==> config.mk <==
export PLATFORM = asap7
export DESIGN_NAME = batch_arbiter_flat
export DESIGN_NICKNAME = d
export VERILOG_FILES = /design/src/rtl/batch_arb_pkg.sv /design/src/rtl/batch_arbiter_if.sv /design/src/rtl/batch_arbiter_rr_pick.sv /design/src/rtl/batch_arbiter.sv /design/src/flat_wrapper.sv
export SDC_FILE = /design/constraint.sdc
export NUM_CORES = 1
export LEC_CHECK = 0
export ABC_AREA = 1
export BUFFER_PORTS_ARGS = -buffer_cell BUFx2_ASAP7_75t_R
export CORE_UTILIZATION = 39
export CORNER = TC
export DETAILED_ROUTE_END_ITERATION = 8
export GPL_TIMING_DRIVEN = 0
export PLACE_DENSITY_LB_ADDON = 0.15
export RECOVER_POWER = 50
export REMOVE_ABC_BUFFERS = 1
export SYNTH_ARGS = -nofsm -noshare
export SYNTH_HDL_FRONTEND = slang
export SYNTH_SLANG_ARGS = --single-unit
==> constraint.sdc <==
# times in ps, capacitances in fF
create_clock -name i_clk -period 870 [get_ports i_clk]
set_clock_uncertainty 20 [all_clocks]
set_input_delay 43.5 -clock i_clk [delete_from_list [all_inputs] [get_ports i_clk]]
set_output_delay 43.5 -clock i_clk [all_outputs]
set_load 2 [all_outputs]
==> src/rtl/batch_arb_pkg.sv <==
// Shared types for the batch arbiter: FSM state encoding and the select-width helper.
package batch_arb_pkg;

  typedef enum logic {
    IDLE  = 1'b0,
    SERVE = 1'b1
  } state_t;

  localparam int DEFAULT_WIDTH = 8;
  localparam int DEFAULT_FOLDS = 2;

  // A 2-requester arbiter still needs one select bit.
  function automatic int selWidth(input int width);
    return (width <= 2) ? 1 : $clog2(width);
  endfunction

endpackage

==> src/rtl/batch_arbiter_if.sv <==
// Requester handshake plus mux-select bundle between the arbiter and the shared datapath.
interface batch_arbiter_if #(
  parameter int WIDTH = batch_arb_pkg::DEFAULT_WIDTH,
  parameter int FOLDS = batch_arb_pkg::DEFAULT_FOLDS,
  parameter int SW    = batch_arb_pkg::selWidth(WIDTH)
);

  logic [WIDTH-1:0]         i_valid;
  logic                     i_stall;
  logic [WIDTH-1:0]         o_ready;
  logic [FOLDS-1:0][SW-1:0] o_sel;
  logic [FOLDS-1:0]         o_sel_vld;
  logic                     o_busy;
  logic                     o_batch_done;

  modport slave (
    input  i_valid, i_stall,
    output o_ready, o_sel, o_sel_vld, o_busy, o_batch_done
  );

  modport master (
    output i_valid, i_stall,
    input  o_ready, o_sel, o_sel_vld, o_busy, o_batch_done
  );

endinterface

==> src/rtl/batch_arbiter_rr_pick.sv <==
// One round-robin lane: picks the first set mask bit at or after ptr (wrapping) and
// returns the mask with that bit cleared so the next lane can continue the scan.
module rr_pick #(
  parameter int WIDTH = 8,
  parameter int SW    = 3
) (
  input  logic [WIDTH-1:0] mask_i,
  input  logic [SW-1:0]    ptr_i,
  output logic [SW-1:0]    code_o,
  output logic             vld_o,
  output logic [WIDTH-1:0] mask_o
);

  always_comb begin
    int          raw;
    logic [SW-1:0] idx;
    code_o = '0;
    vld_o  = 1'b0;
    mask_o = mask_i;
    raw    = 0;
    idx    = '0;
    // Index arithmetic is done in int so WIDTH need not be a power of two.
    for (int i = 0; i < WIDTH; i++) begin
      raw = int'(ptr_i) + i;
      if (raw >= WIDTH) raw = raw - WIDTH;
      idx = SW'(raw);
      if (!vld_o && mask_i[idx]) begin
        vld_o       = 1'b1;
        code_o      = idx;
        mask_o[idx] = 1'b0;
      end
    end
  end

endmodule

==> src/rtl/batch_arbiter.sv <==
// Batch arbiter: snapshots pending requests, then grants up to FOLDS of them per cycle
// in round-robin order until the batch drains.
module batch_arbiter
  import batch_arb_pkg::*;
#(
  parameter int WIDTH = DEFAULT_WIDTH,
  parameter int FOLDS = DEFAULT_FOLDS
) (
  input logic             i_clk,
  input logic             i_rst_n,
  batch_arbiter_if.slave  bus
);

  localparam int SW = selWidth(WIDTH);

  state_t           state_q, state_d;
  logic [WIDTH-1:0] pend_q,  pend_d;
  logic [SW-1:0]    ptr_q,   ptr_d;

  logic [WIDTH-1:0]         eff;
  logic [FOLDS:0][WIDTH-1:0] chain;
  logic [FOLDS-1:0][SW-1:0] laneCode;
  logic [FOLDS-1:0]         laneVld;
  logic [WIDTH-1:0]         remaining;
  logic [WIDTH-1:0]         granted;
  logic                     anyGrant;
  logic                     serving;
  logic [SW-1:0]            lastIdx;
  logic [SW-1:0]            nextPtr;

  // Withdrawn requesters fall out of the batch the moment they drop valid.
  assign eff      = pend_q & bus.i_valid;
  assign chain[0] = eff;

  for (genvar k = 0; k < FOLDS; k++) begin : gLane
    rr_pick #(
      .WIDTH (WIDTH),
      .SW    (SW)
    ) uPick (
      .mask_i (chain[k]),
      .ptr_i  (ptr_q),
      .code_o (laneCode[k]),
      .vld_o  (laneVld[k]),
      .mask_o (chain[k+1])
    );
  end

  assign remaining = chain[FOLDS];
  assign granted   = eff & ~remaining;
  assign anyGrant  = |laneVld;
  assign serving   = (state_q == SERVE) && !bus.i_stall;

  // Lanes fill in order, so the highest valid lane holds the last index granted.
  always_comb begin
    lastIdx = '0;
    for (int k = 0; k < FOLDS; k++) begin
      if (laneVld[k]) lastIdx = laneCode[k];
    end
  end

  assign nextPtr = (lastIdx == SW'(WIDTH - 1)) ? '0 : lastIdx + SW'(1);

  always_comb begin
    bus.o_ready      = serving ? granted : '0;
    bus.o_busy       = (state_q == SERVE);
    bus.o_batch_done = serving && (remaining == '0) && anyGrant;
    for (int k = 0; k < FOLDS; k++) begin
      bus.o_sel_vld[k] = serving && laneVld[k];
      bus.o_sel[k]     = (serving && laneVld[k]) ? laneCode[k] : '0;
    end
  end

  always_comb begin
    state_d = state_q;
    pend_d  = pend_q;
    ptr_d   = ptr_q;
    case (state_q)
      IDLE: begin
        if (|bus.i_valid) begin
          pend_d  = bus.i_valid;
          state_d = SERVE;
        end
      end
      SERVE: begin
        if (bus.i_stall) begin
          pend_d = eff;
        end else begin
          pend_d = remaining;
          if (remaining == '0) begin
            state_d = IDLE;
            if (anyGrant) ptr_d = nextPtr;
          end
        end
      end
      default: state_d = IDLE;
    endcase
  end

  always_ff @(posedge i_clk or negedge i_rst_n) begin
    if (!i_rst_n) begin
      state_q <= IDLE;
      pend_q  <= '0;
      ptr_q   <= '0;
    end else begin
      state_q <= state_d;
      pend_q  <= pend_d;
      ptr_q   <= ptr_d;
    end
  end

endmodule
==> src/flat_wrapper.sv <==
// flat-port wrapper written by rule: the top's interface ports become plain ports
module batch_arbiter_flat import batch_arb_pkg::*;
#(
  parameter int WIDTH = DEFAULT_WIDTH,
  parameter int FOLDS = DEFAULT_FOLDS
)
  (i_clk, i_rst_n, bus_i_valid, bus_i_stall, bus_o_ready, bus_o_sel, bus_o_sel_vld, bus_o_busy, bus_o_batch_done);
  batch_arbiter_if #(.WIDTH(WIDTH), .FOLDS(FOLDS)) bus_i ();
  input logic i_clk;
  input logic i_rst_n;
  input wire logic [$bits(bus_i.i_valid)-1:0] bus_i_valid;
  input wire logic [$bits(bus_i.i_stall)-1:0] bus_i_stall;
  output wire logic [$bits(bus_i.o_ready)-1:0] bus_o_ready;
  output wire logic [$bits(bus_i.o_sel)-1:0] bus_o_sel;
  output wire logic [$bits(bus_i.o_sel_vld)-1:0] bus_o_sel_vld;
  output wire logic [$bits(bus_i.o_busy)-1:0] bus_o_busy;
  output wire logic [$bits(bus_i.o_batch_done)-1:0] bus_o_batch_done;
  assign bus_i.i_valid = bus_i_valid;
  assign bus_i.i_stall = bus_i_stall;
  assign bus_o_ready = bus_i.o_ready;
  assign bus_o_sel = bus_i.o_sel;
  assign bus_o_sel_vld = bus_i.o_sel_vld;
  assign bus_o_busy = bus_i.o_busy;
  assign bus_o_batch_done = bus_i.o_batch_done;
  batch_arbiter #(.WIDTH(WIDTH), .FOLDS(FOLDS)) u_core (.i_clk(i_clk), .i_rst_n(i_rst_n), .bus(bus_i));
endmodule
* After elaboration in Yosys (flattened, before gate mapping)
Index checks and enable logic that the tools add are counted.
W data, S select, Z words.
** Cells by class
- Muxes and demuxes :: 117
- Shift-type cells :: 0
- Magnitude comparators :: 24
- Divide/modulo/power cells :: 0
- $mul :: 0
- Equal/unequal tests :: 2
- Add/sub/neg operators :: 16
- Reduce and logical (&&, ||, !) cells :: 46
- Bitwise logic cells :: 29
** Operator list (count)
- $mux W8 :: 19
- $and A8 B8 Y8 :: 18
- $mux W3 :: 29
- $not A8 Y8 :: 9
- $bmux W1 S3 :: 16
- $mux W1 :: 43
- $lt A3 B4 Y1 const B :: 8
- $ge A4 B4 Y1 const B :: 7
- $logic_and A1 B1 Y1 :: 27
- $demux W1 S3 :: 8
- $ge A3 B1 Y1 const B :: 8
- $sub A3 B1 Y3 const B :: 8
- $add A3 B3 Y4 const B :: 4
- $pmux W8 S2 :: 1
- $logic_not A1 Y1 :: 15
- $add A3 B2 Y4 const B :: 2
- $logic_not A8 Y1 :: 1
- $reduce_or A8 Y1 :: 1
- $add A3 B1 Y4 const B :: 1
- $ge A3 B4 Y1 const B :: 1
- $reduce_and A4 Y1 :: 1
- $add A3 B1 Y3 const B :: 1
- $eq A3 B3 Y1 const B :: 1
- $ne A2 B1 Y1 const B :: 1
- 3 further kinds :: 4
** Word-level totals
- Bits in read-only memories :: 0
- Output and inout bits :: 18
- Register bits :: 12
- Word-level logic and storage cells :: 237
- Bits in writable memories :: 0
- Memories :: 0
- Bits in latches :: 0
- Input bits :: 11

* Logic depth before layout (Yosys ltp)
Gate-level depths: netlist of the first run.
- Depth after elaboration :: 54
- Depth in mapped cells :: 32

* Cells and area by module
A second synthesis of the first run with hierarchy kept.
** Second synthesis, totals
- Cells, all modules :: 641
- Area total of the unflattened synthesis :: 67.039 µm²
** By module, submodules not included
- rr_pick (u_core.gLane[0].uPick) :: seq. area each 0.000 µm², area each 27.352 µm², cells each 271, instances 1
- rr_pick (u_core.gLane[1].uPick) :: seq. area each 0.000 µm², area each 23.955 µm², cells each 241, instances 1
- batch_arbiter :: seq. area each 4.549 µm², area each 15.732 µm², cells each 129, instances 1

* Worst setup path before layout of the first run
OpenSTA, ideal clock, no wires.
- Kind :: reg-to-output
- Start point :: reg u_core.ptr_q[0]
- End point :: out bus_o_batch_done
- Slack :: 36.2 ps
- Cell stages (with the launch flop) :: 29
- Arrival :: 770.3 ps
- Data required time :: 806.5 ps
- Buffers on the path :: 1
- Cell sequence :: DFFASRHQNx1 -> BUFx12f -> NOR2x2 -> XOR2x2 -> INVx4 -> OAI21x1 -> NAND2x2 -> NAND3x2 -> NOR2x2 -> NAND3x2 -> NOR2x2 -> NAND2x2 -> NOR2x1 -> NOR2x1 -> AOI21x1 -> OAI21x1 -> AOI21x1 -> OAI21x1 -> NOR2x2 -> NAND2x2 -> INVx2 -> NAND2x1 -> NAND2x1 -> NOR2x1 -> NAND2x1 -> NAND3x1 -> INVx2 -> NAND3x2 -> INVx1
** Between the ends
- Longest elaborated chain between the ends :: 53
** Ends and longest elaborated chain
- start: declaration :: RTL line batch_arbiter.sv:18 : logic [SW-1:0] ptr_q, ptr_d;
- start signal: assignment :: RTL line batch_arbiter.sv:107 : ptr_q <= ptr_d;
- branches (longest 52 deep; another with $add A3 B1 Y4)
- $logic_and A1 B1 Y1 * :: RTL line batch_arbiter.sv:66 : bus.o_batch_done = serving && (remaining == '0) && anyGrant;
- end: declaration :: RTL line flat_wrapper.sv:17 : output wire logic [$bits(bus_i.o_batch_done)-1:0] bus_o_batch_done;
Every way passes the cells marked *. The select of a mux whose other input is x is not followed.

* Final worst setup path of the first run
Same ends and word-level chain as after synthesis.

==> flow_summary.yaml, run 1 <==
outcome:
  outcome: "complete, no violations"
clock_network:
  clock_sink_count: 12
  cts_tree: "done"
  path_clk_slew_ps: 16
  clockBufferDepth: 2
  h-tree-depth: 1
  cts_root_buffer: "BUFx4"
  clock_latency_ps: 48
  cts_made_buffers: 3
worst_setup_path:
  cp.buffers_inverters: 8
  reg2reg_slack_ps: 75
  reg2regPathDepth: 29
  crit_family: "simple AND/OR/NAND/NOR gates"
  endpoint_kind: "output port"
  crit_path_frequent_cell: "NAND2x1"
  slowest_stage: "DFFASRHQNx1"
  crit_cells: 31
  worstPathMaxFanout: 9
  critPathLaunchType: "flip-flop"
  crit_required_ps: 807
  arrival_ps: 783
  slowest_delay_ps: 69
  path_class: "flip-flop to output port"
drt:
  vias: 7516
  wl_per_cell_um: 2.58
  ant_nets: 0
  first_iter_violations: 130
  drt-total-wl_um: 2590
  first_pass_iters: 6
  avgViaCountPerCell: 7.49
  drc: 0
place:
  gp_congestion: 0.586
  io_buffers: 28
  place_area_um2: 87.5
  hpwl_um: 1960
floorplan:
  start_util_pct: 39.4
  io_pins: 29
  core.rowCount: 54
  die_h_um: 16.7
  core_um2: 213
  die_w_um: 16.7
  dieArea_um2: 278
sta:
  fmaxAchievable_mhz: 1180
  relSlewSlack_pct: 47.4
  period_needed_ps: 847
  hold_viol_final: 0
  setup_viol: 0
  finalMaxSlewViolations: 0
  worst_pin_slew_ps: 168
  min_period_over_period_pct: 97.3
logic_synthesis:
  yosys_warnings: 1
  synth_top_area_share_pct: 15.7
  synth.area.top_cells: "NOR2x1 (16%), OAI21x1 (13%), AOI21x1 (12%), NAND2x1 (10%), NAND3x1 (9.7%)"
  synth.top_cells.by_count: "NOR2x1 (151), NAND2x1 (96), OAI21x1 (92), AOI21x1 (85), INVx1 (78)"
  async_flop_share_pct: 100
  syn_area_um2: 84.1
  synth_area_leader_cell: "NOR2x1"
  ys.flop_type: "DFFASRHQNx1"
  synth.distinct_cells: 40
  yosysMostFrequentCell: "NOR2x1"
  yosys_register_bits: 12
  post_synth.cell_area_avg_um2: 0.107
  yosysSeqAreaShare_pct: 5.41
  synthCells: 783
grt:
  grt_use_total_pct: 10.7
  grt_max_degree: 40
  grt.m2_usage_pct: 25.2
  grt_busiest_layer: "M2"
  m4_usage_pct: 1.38
  first_global_vias: 6625
  grt_overflow: 0
  use_m3_pct: 23.4
  grt_pass1_wl_um: 3780
run:
  cap_violations: 0
cells_and_area:
  syn2layout_area_growth_pct: 18.4
  num_antenna_cells: 0
  design_area_um2: 99.7
  num-fill-cells: 1141
  drive_gt1_share_pct: 27.4
  finalNetCount: 907
min_path:
  hp-class: "primary input to asynchronous set/reset pin"
## worst paths after layout
path | start | endpoint
worst max-delay path | u_core.ptr_q[0]$_DFFE_PN0P_ | bus_o_batch_done
worst min-delay path | i_rst_n | u_core.pend_q[1]$_DFFE_PN0P_
worst max register to register | u_core.ptr_q[0]$_DFFE_PN0P_ | u_core.ptr_q[2]$_DFFE_PN0P_
worst min register to register | u_core.pend_q[3]$_DFFE_PN0P_ | u_core.pend_q[3]$_DFFE_PN0P_
max in group asynchronous | i_rst_n | u_core.ptr_q[2]$_DFFE_PN0P_
min in group i_clk | bus_i_valid[0] | u_core.pend_q[0]$_DFFE_PN0P_
## cell usage in the layout (no fill, tap or decap), types with 11 or more instances in the layout
master	count
BUFx3	77
BUFx2	30
AND3x1	19
AO21x1	26
DFFASRHQNx1	12
INVx2	13
INVx1	68
AOI21x1	85
AND2x2	13
NOR3x1	34
NOR2x1	142
TIEHIx1	12
NAND3x1	49
OA21x2	11
NAND2x2	18
BUFx6f	21
OAI21x1	92
NAND2x1	88
NOR2x2	19
## metrics by stage
step | util (%) | setup WS [ps] | TNS [ps] | cells | hold slack [ps]
floorplan | - | -337 | -7309 | 757 | 2.34
global placement | 40.5 | -532 | -12613 | 893 | 28.2
detailed placement | 41.0 | -216 | -3752 | 899 | 29.1
CTS | 44.6 | 1.34 | 0 | 963 | 6.13
global route | 46.7 | -2.04 | -2.04 | 1003 | 6.17
finish | 46.7 | 23.1 | 0 | 1003 | 5.91
## layer usage
layer  up-vias  routed length (um)
M3         475                1340
M4          42                 231
M5           0                  41
M2        4194                 975
M1        2805                   -
M7           -                   0
M6           0                   0
## area by class of cell
type | count | area, um2 | share of cell area [%]
repair inverters | 2 | 0.146 | 0.146
inverters | 90 | 4.61 | 4.62
flip-flops and latches | 12 | 4.55 | 4.56
repair buffers | 132 | 12.9 | 12.9
multi-input cells | 643 | 73.3 | 73.6
clock buffers | 4 | 0.481 | 0.483
tie cells | 12 | 0.525 | 0.527
well taps | 108 | 3.15 | 3.16
## logic make-up after synthesis
logic type	synth area share, %
AO/OA/AOI/OAI	31.6
XOR/XNOR	0.953
AND/OR/NAND/NOR	53.0
other	0.0520
buffers and inverters	9.05
flip-flops	5.41
## worst min-delay path, stage by stage
cell and delay, ps:
BUFx2 13, BUFx2 16, BUFx2 33
## sequential cells by signal, indices dropped and copies added, names as in the netlist
signal,cells
u_core.ptr_q,3
u_core.bus.o_busy,1
u_core.pend_q,8
## what timing repair did
action                                  in CTS  in global routing
resized for setup                           36                 24
hold endpoints to repair                    12                  0
hold buffers                                 2                  0
pin swaps                                   25                 49
cloned                                       1                  1
endpoints found under the setup margin      25                  7
setup buffers                               57                 39
Power of run 1 is not shown: default switching activity piles up to over one toggle a cycle in this logic, so the estimate is an artifact.
==> run 2: changes to the inputs <==
Settings changed: CELL_PAD_IN_SITES_DETAIL_PLACEMENT from default to 2, CELL_PAD_IN_SITES_GLOBAL_PLACEMENT from default to 2.
Clock period 870 ps to 1070 ps, I/O delays scaled along.
==> flow_summary.yaml, run 2 (synthesis results as in run 1) <==
outcome:
  outcome: "complete, no violations"
cells_and_area:
  syn2layout_area_growth_pct: 7.02
  drive_gt1_share_pct: 17.0
  multi_input_area_um2: 72.2
  seq_area_um2: 4.55
  top_register: "u_core.pend_q"
  num_antenna_cells: 0
  finalNetCount: 827
  final_common_cell: "NOR2x1"
  largest_reg_flops: 8
  num-fill-cells: 1474
  final_cells: 922
  design_area_um2: 90.0
  final_cell_mix: "NOR2x1 (151), NAND2x1 (94), OAI21x1 (92), AOI21x1 (85), INVx1 (76)"
place:
  io_buffers: 28
  gp_congestion: 0.609
  hpwl_um: 2300
  dpl_worst_slack_ps: -121
  dp.cells: 899
  place_area_um2: 87.5
sta:
  finalMaxSlewViolations: 0
  hold_viol_final: 0
  setup_viol: 0
  fmaxAchievable_mhz: 958
  final.setup.tns_ps: 0
  relSlewSlack_pct: 43.0
  worst_pin_slew_ps: 182
  rsz0062_at_grt: "false"
  min_period_over_period_pct: 97.6
  period_needed_ps: 1044
  layout_setup_ws_ps: 25.8
drt:
  ant_nets: 0
  first_pass_iters: 3
  vias: 7268
  drc: 0
  first_iter_violations: 100
  drt-total-wl_um: 2850
  wl_per_cell_um: 3.09
  avgViaCountPerCell: 7.88
worst_setup_path:
  endpoint_kind: "output port"
  crit_required_ps: 997
  worstPathMaxFanout: 39
  reg2regPathDepth: 27
  reg2reg_slack_ps: 104
  slowest_stage: "AND3x1"
  cp-endpoint: "bus_o_batch_done"
  path_class: "flip-flop to output port"
  crit_path_frequent_cell: "NAND2x1"
  timing.rr.end: "u_core.ptr_q[2]$_DFFE_PN0P_"
  critPathLaunchType: "flip-flop"
  worst_r2r_startpoint: "u_core.ptr_q[0]$_DFFE_PN0P_"
  slowest_delay_ps: 109
  arrival_ps: 971
  critical_path.startpoint: "u_core.ptr_q[0]$_DFFE_PN0P_"
clock_network:
  cts_made_buffers: 3
  clockBufferDepth: 2
  cts_root_buffer: "BUFx4"
  h-tree-depth: 1
  cts_tree: "done"
  clock_latency_ps: 48
  clock_sink_count: 12
  path_clk_slew_ps: 17
floorplan:
  start_util_pct: 39.4
  io_pins: 29
  die_h_um: 16.7
  core.rowCount: 54
  die_w_um: 16.7
  dieArea_um2: 278
  core_um2: 213
run:
  cap_violations: 0
grt:
  grt_overflow: 0
  first_global_vias: 6868
  grt_max_degree: 40
  grt_use_total_pct: 12.1
  grt_pass1_wl_um: 4150
min_path:
  hp-class: "primary input to asynchronous set/reset pin"
run 2: layer usage:
metal | GRT usage, % | routed length [um]
M3 | 27.5 | 1500
M6 | 0 | 0
M4 | 0.977 | 143
M7 | 0 | 0
M2 | 28.4 | 1170
M5 | 0.723 | 40
run 2: final cells by class:
cell class | count | share of cell area, %
Multi-Input combinational cell | 643 | 80.2
Clock buffer | 3 | 0.340
Inverter | 90 | 4.81
Sequential cell | 12 | 5.05
Tap cell | 108 | 3.50
Tie cell | 12 | 0.583
Timing Repair Buffer | 54 | 5.55
run 2: per-stage QoR:
| step | hold slack (ps) | utilization [%] |
|---|---|---|
| 2_1_floorplan | 12.3 | - |
| 3_3_place_gp | 40.6 | 40.5 |
| 3_5_place_dp | 40.7 | 41.0 |
| 4_1_cts | 1.13 | 42.0 |
| 5_1_grt | 2.01 | 42.2 |
| 6_report | 0.466 | 42.2 |
run 2: timing repair:
action                                  CTS  global route
resized for setup                         7             4
pin swaps                                 3             0
setup buffers                            17             2
endpoints found under the setup margin   24             4
hold buffers                              1             0
hold endpoints to repair                 12             0
run 2: critical path, delay by kind of cell, from the launching register on:
family	cells	cell delay (ps)
AO/OA/AOI/OAI	2	50
AND/OR/NAND/NOR	17	451
flip-flops	1	67
buffers and inverters	9	307
run 2: worst min path at each step:
stage / endpoint / cells after the start
6_report: u_core.ptr_q[2]$_DFFE_PN0P_ / 2
5_1_grt: u_core.ptr_q[1]$_DFFE_PN0P_ / 2
4_1_cts: u_core.ptr_q[2]$_DFFE_PN0P_ / 2
3_5_place_dp: u_core.ptr_q[2]$_DFFE_PN0P_ / 1
3_3_place_gp: u_core.ptr_q[2]$_DFFE_PN0P_ / 1
2_1_floorplan: u_core.bus.o_busy$_DFF_PN0_ / 0
Power of run 2 is left out for the same reason.
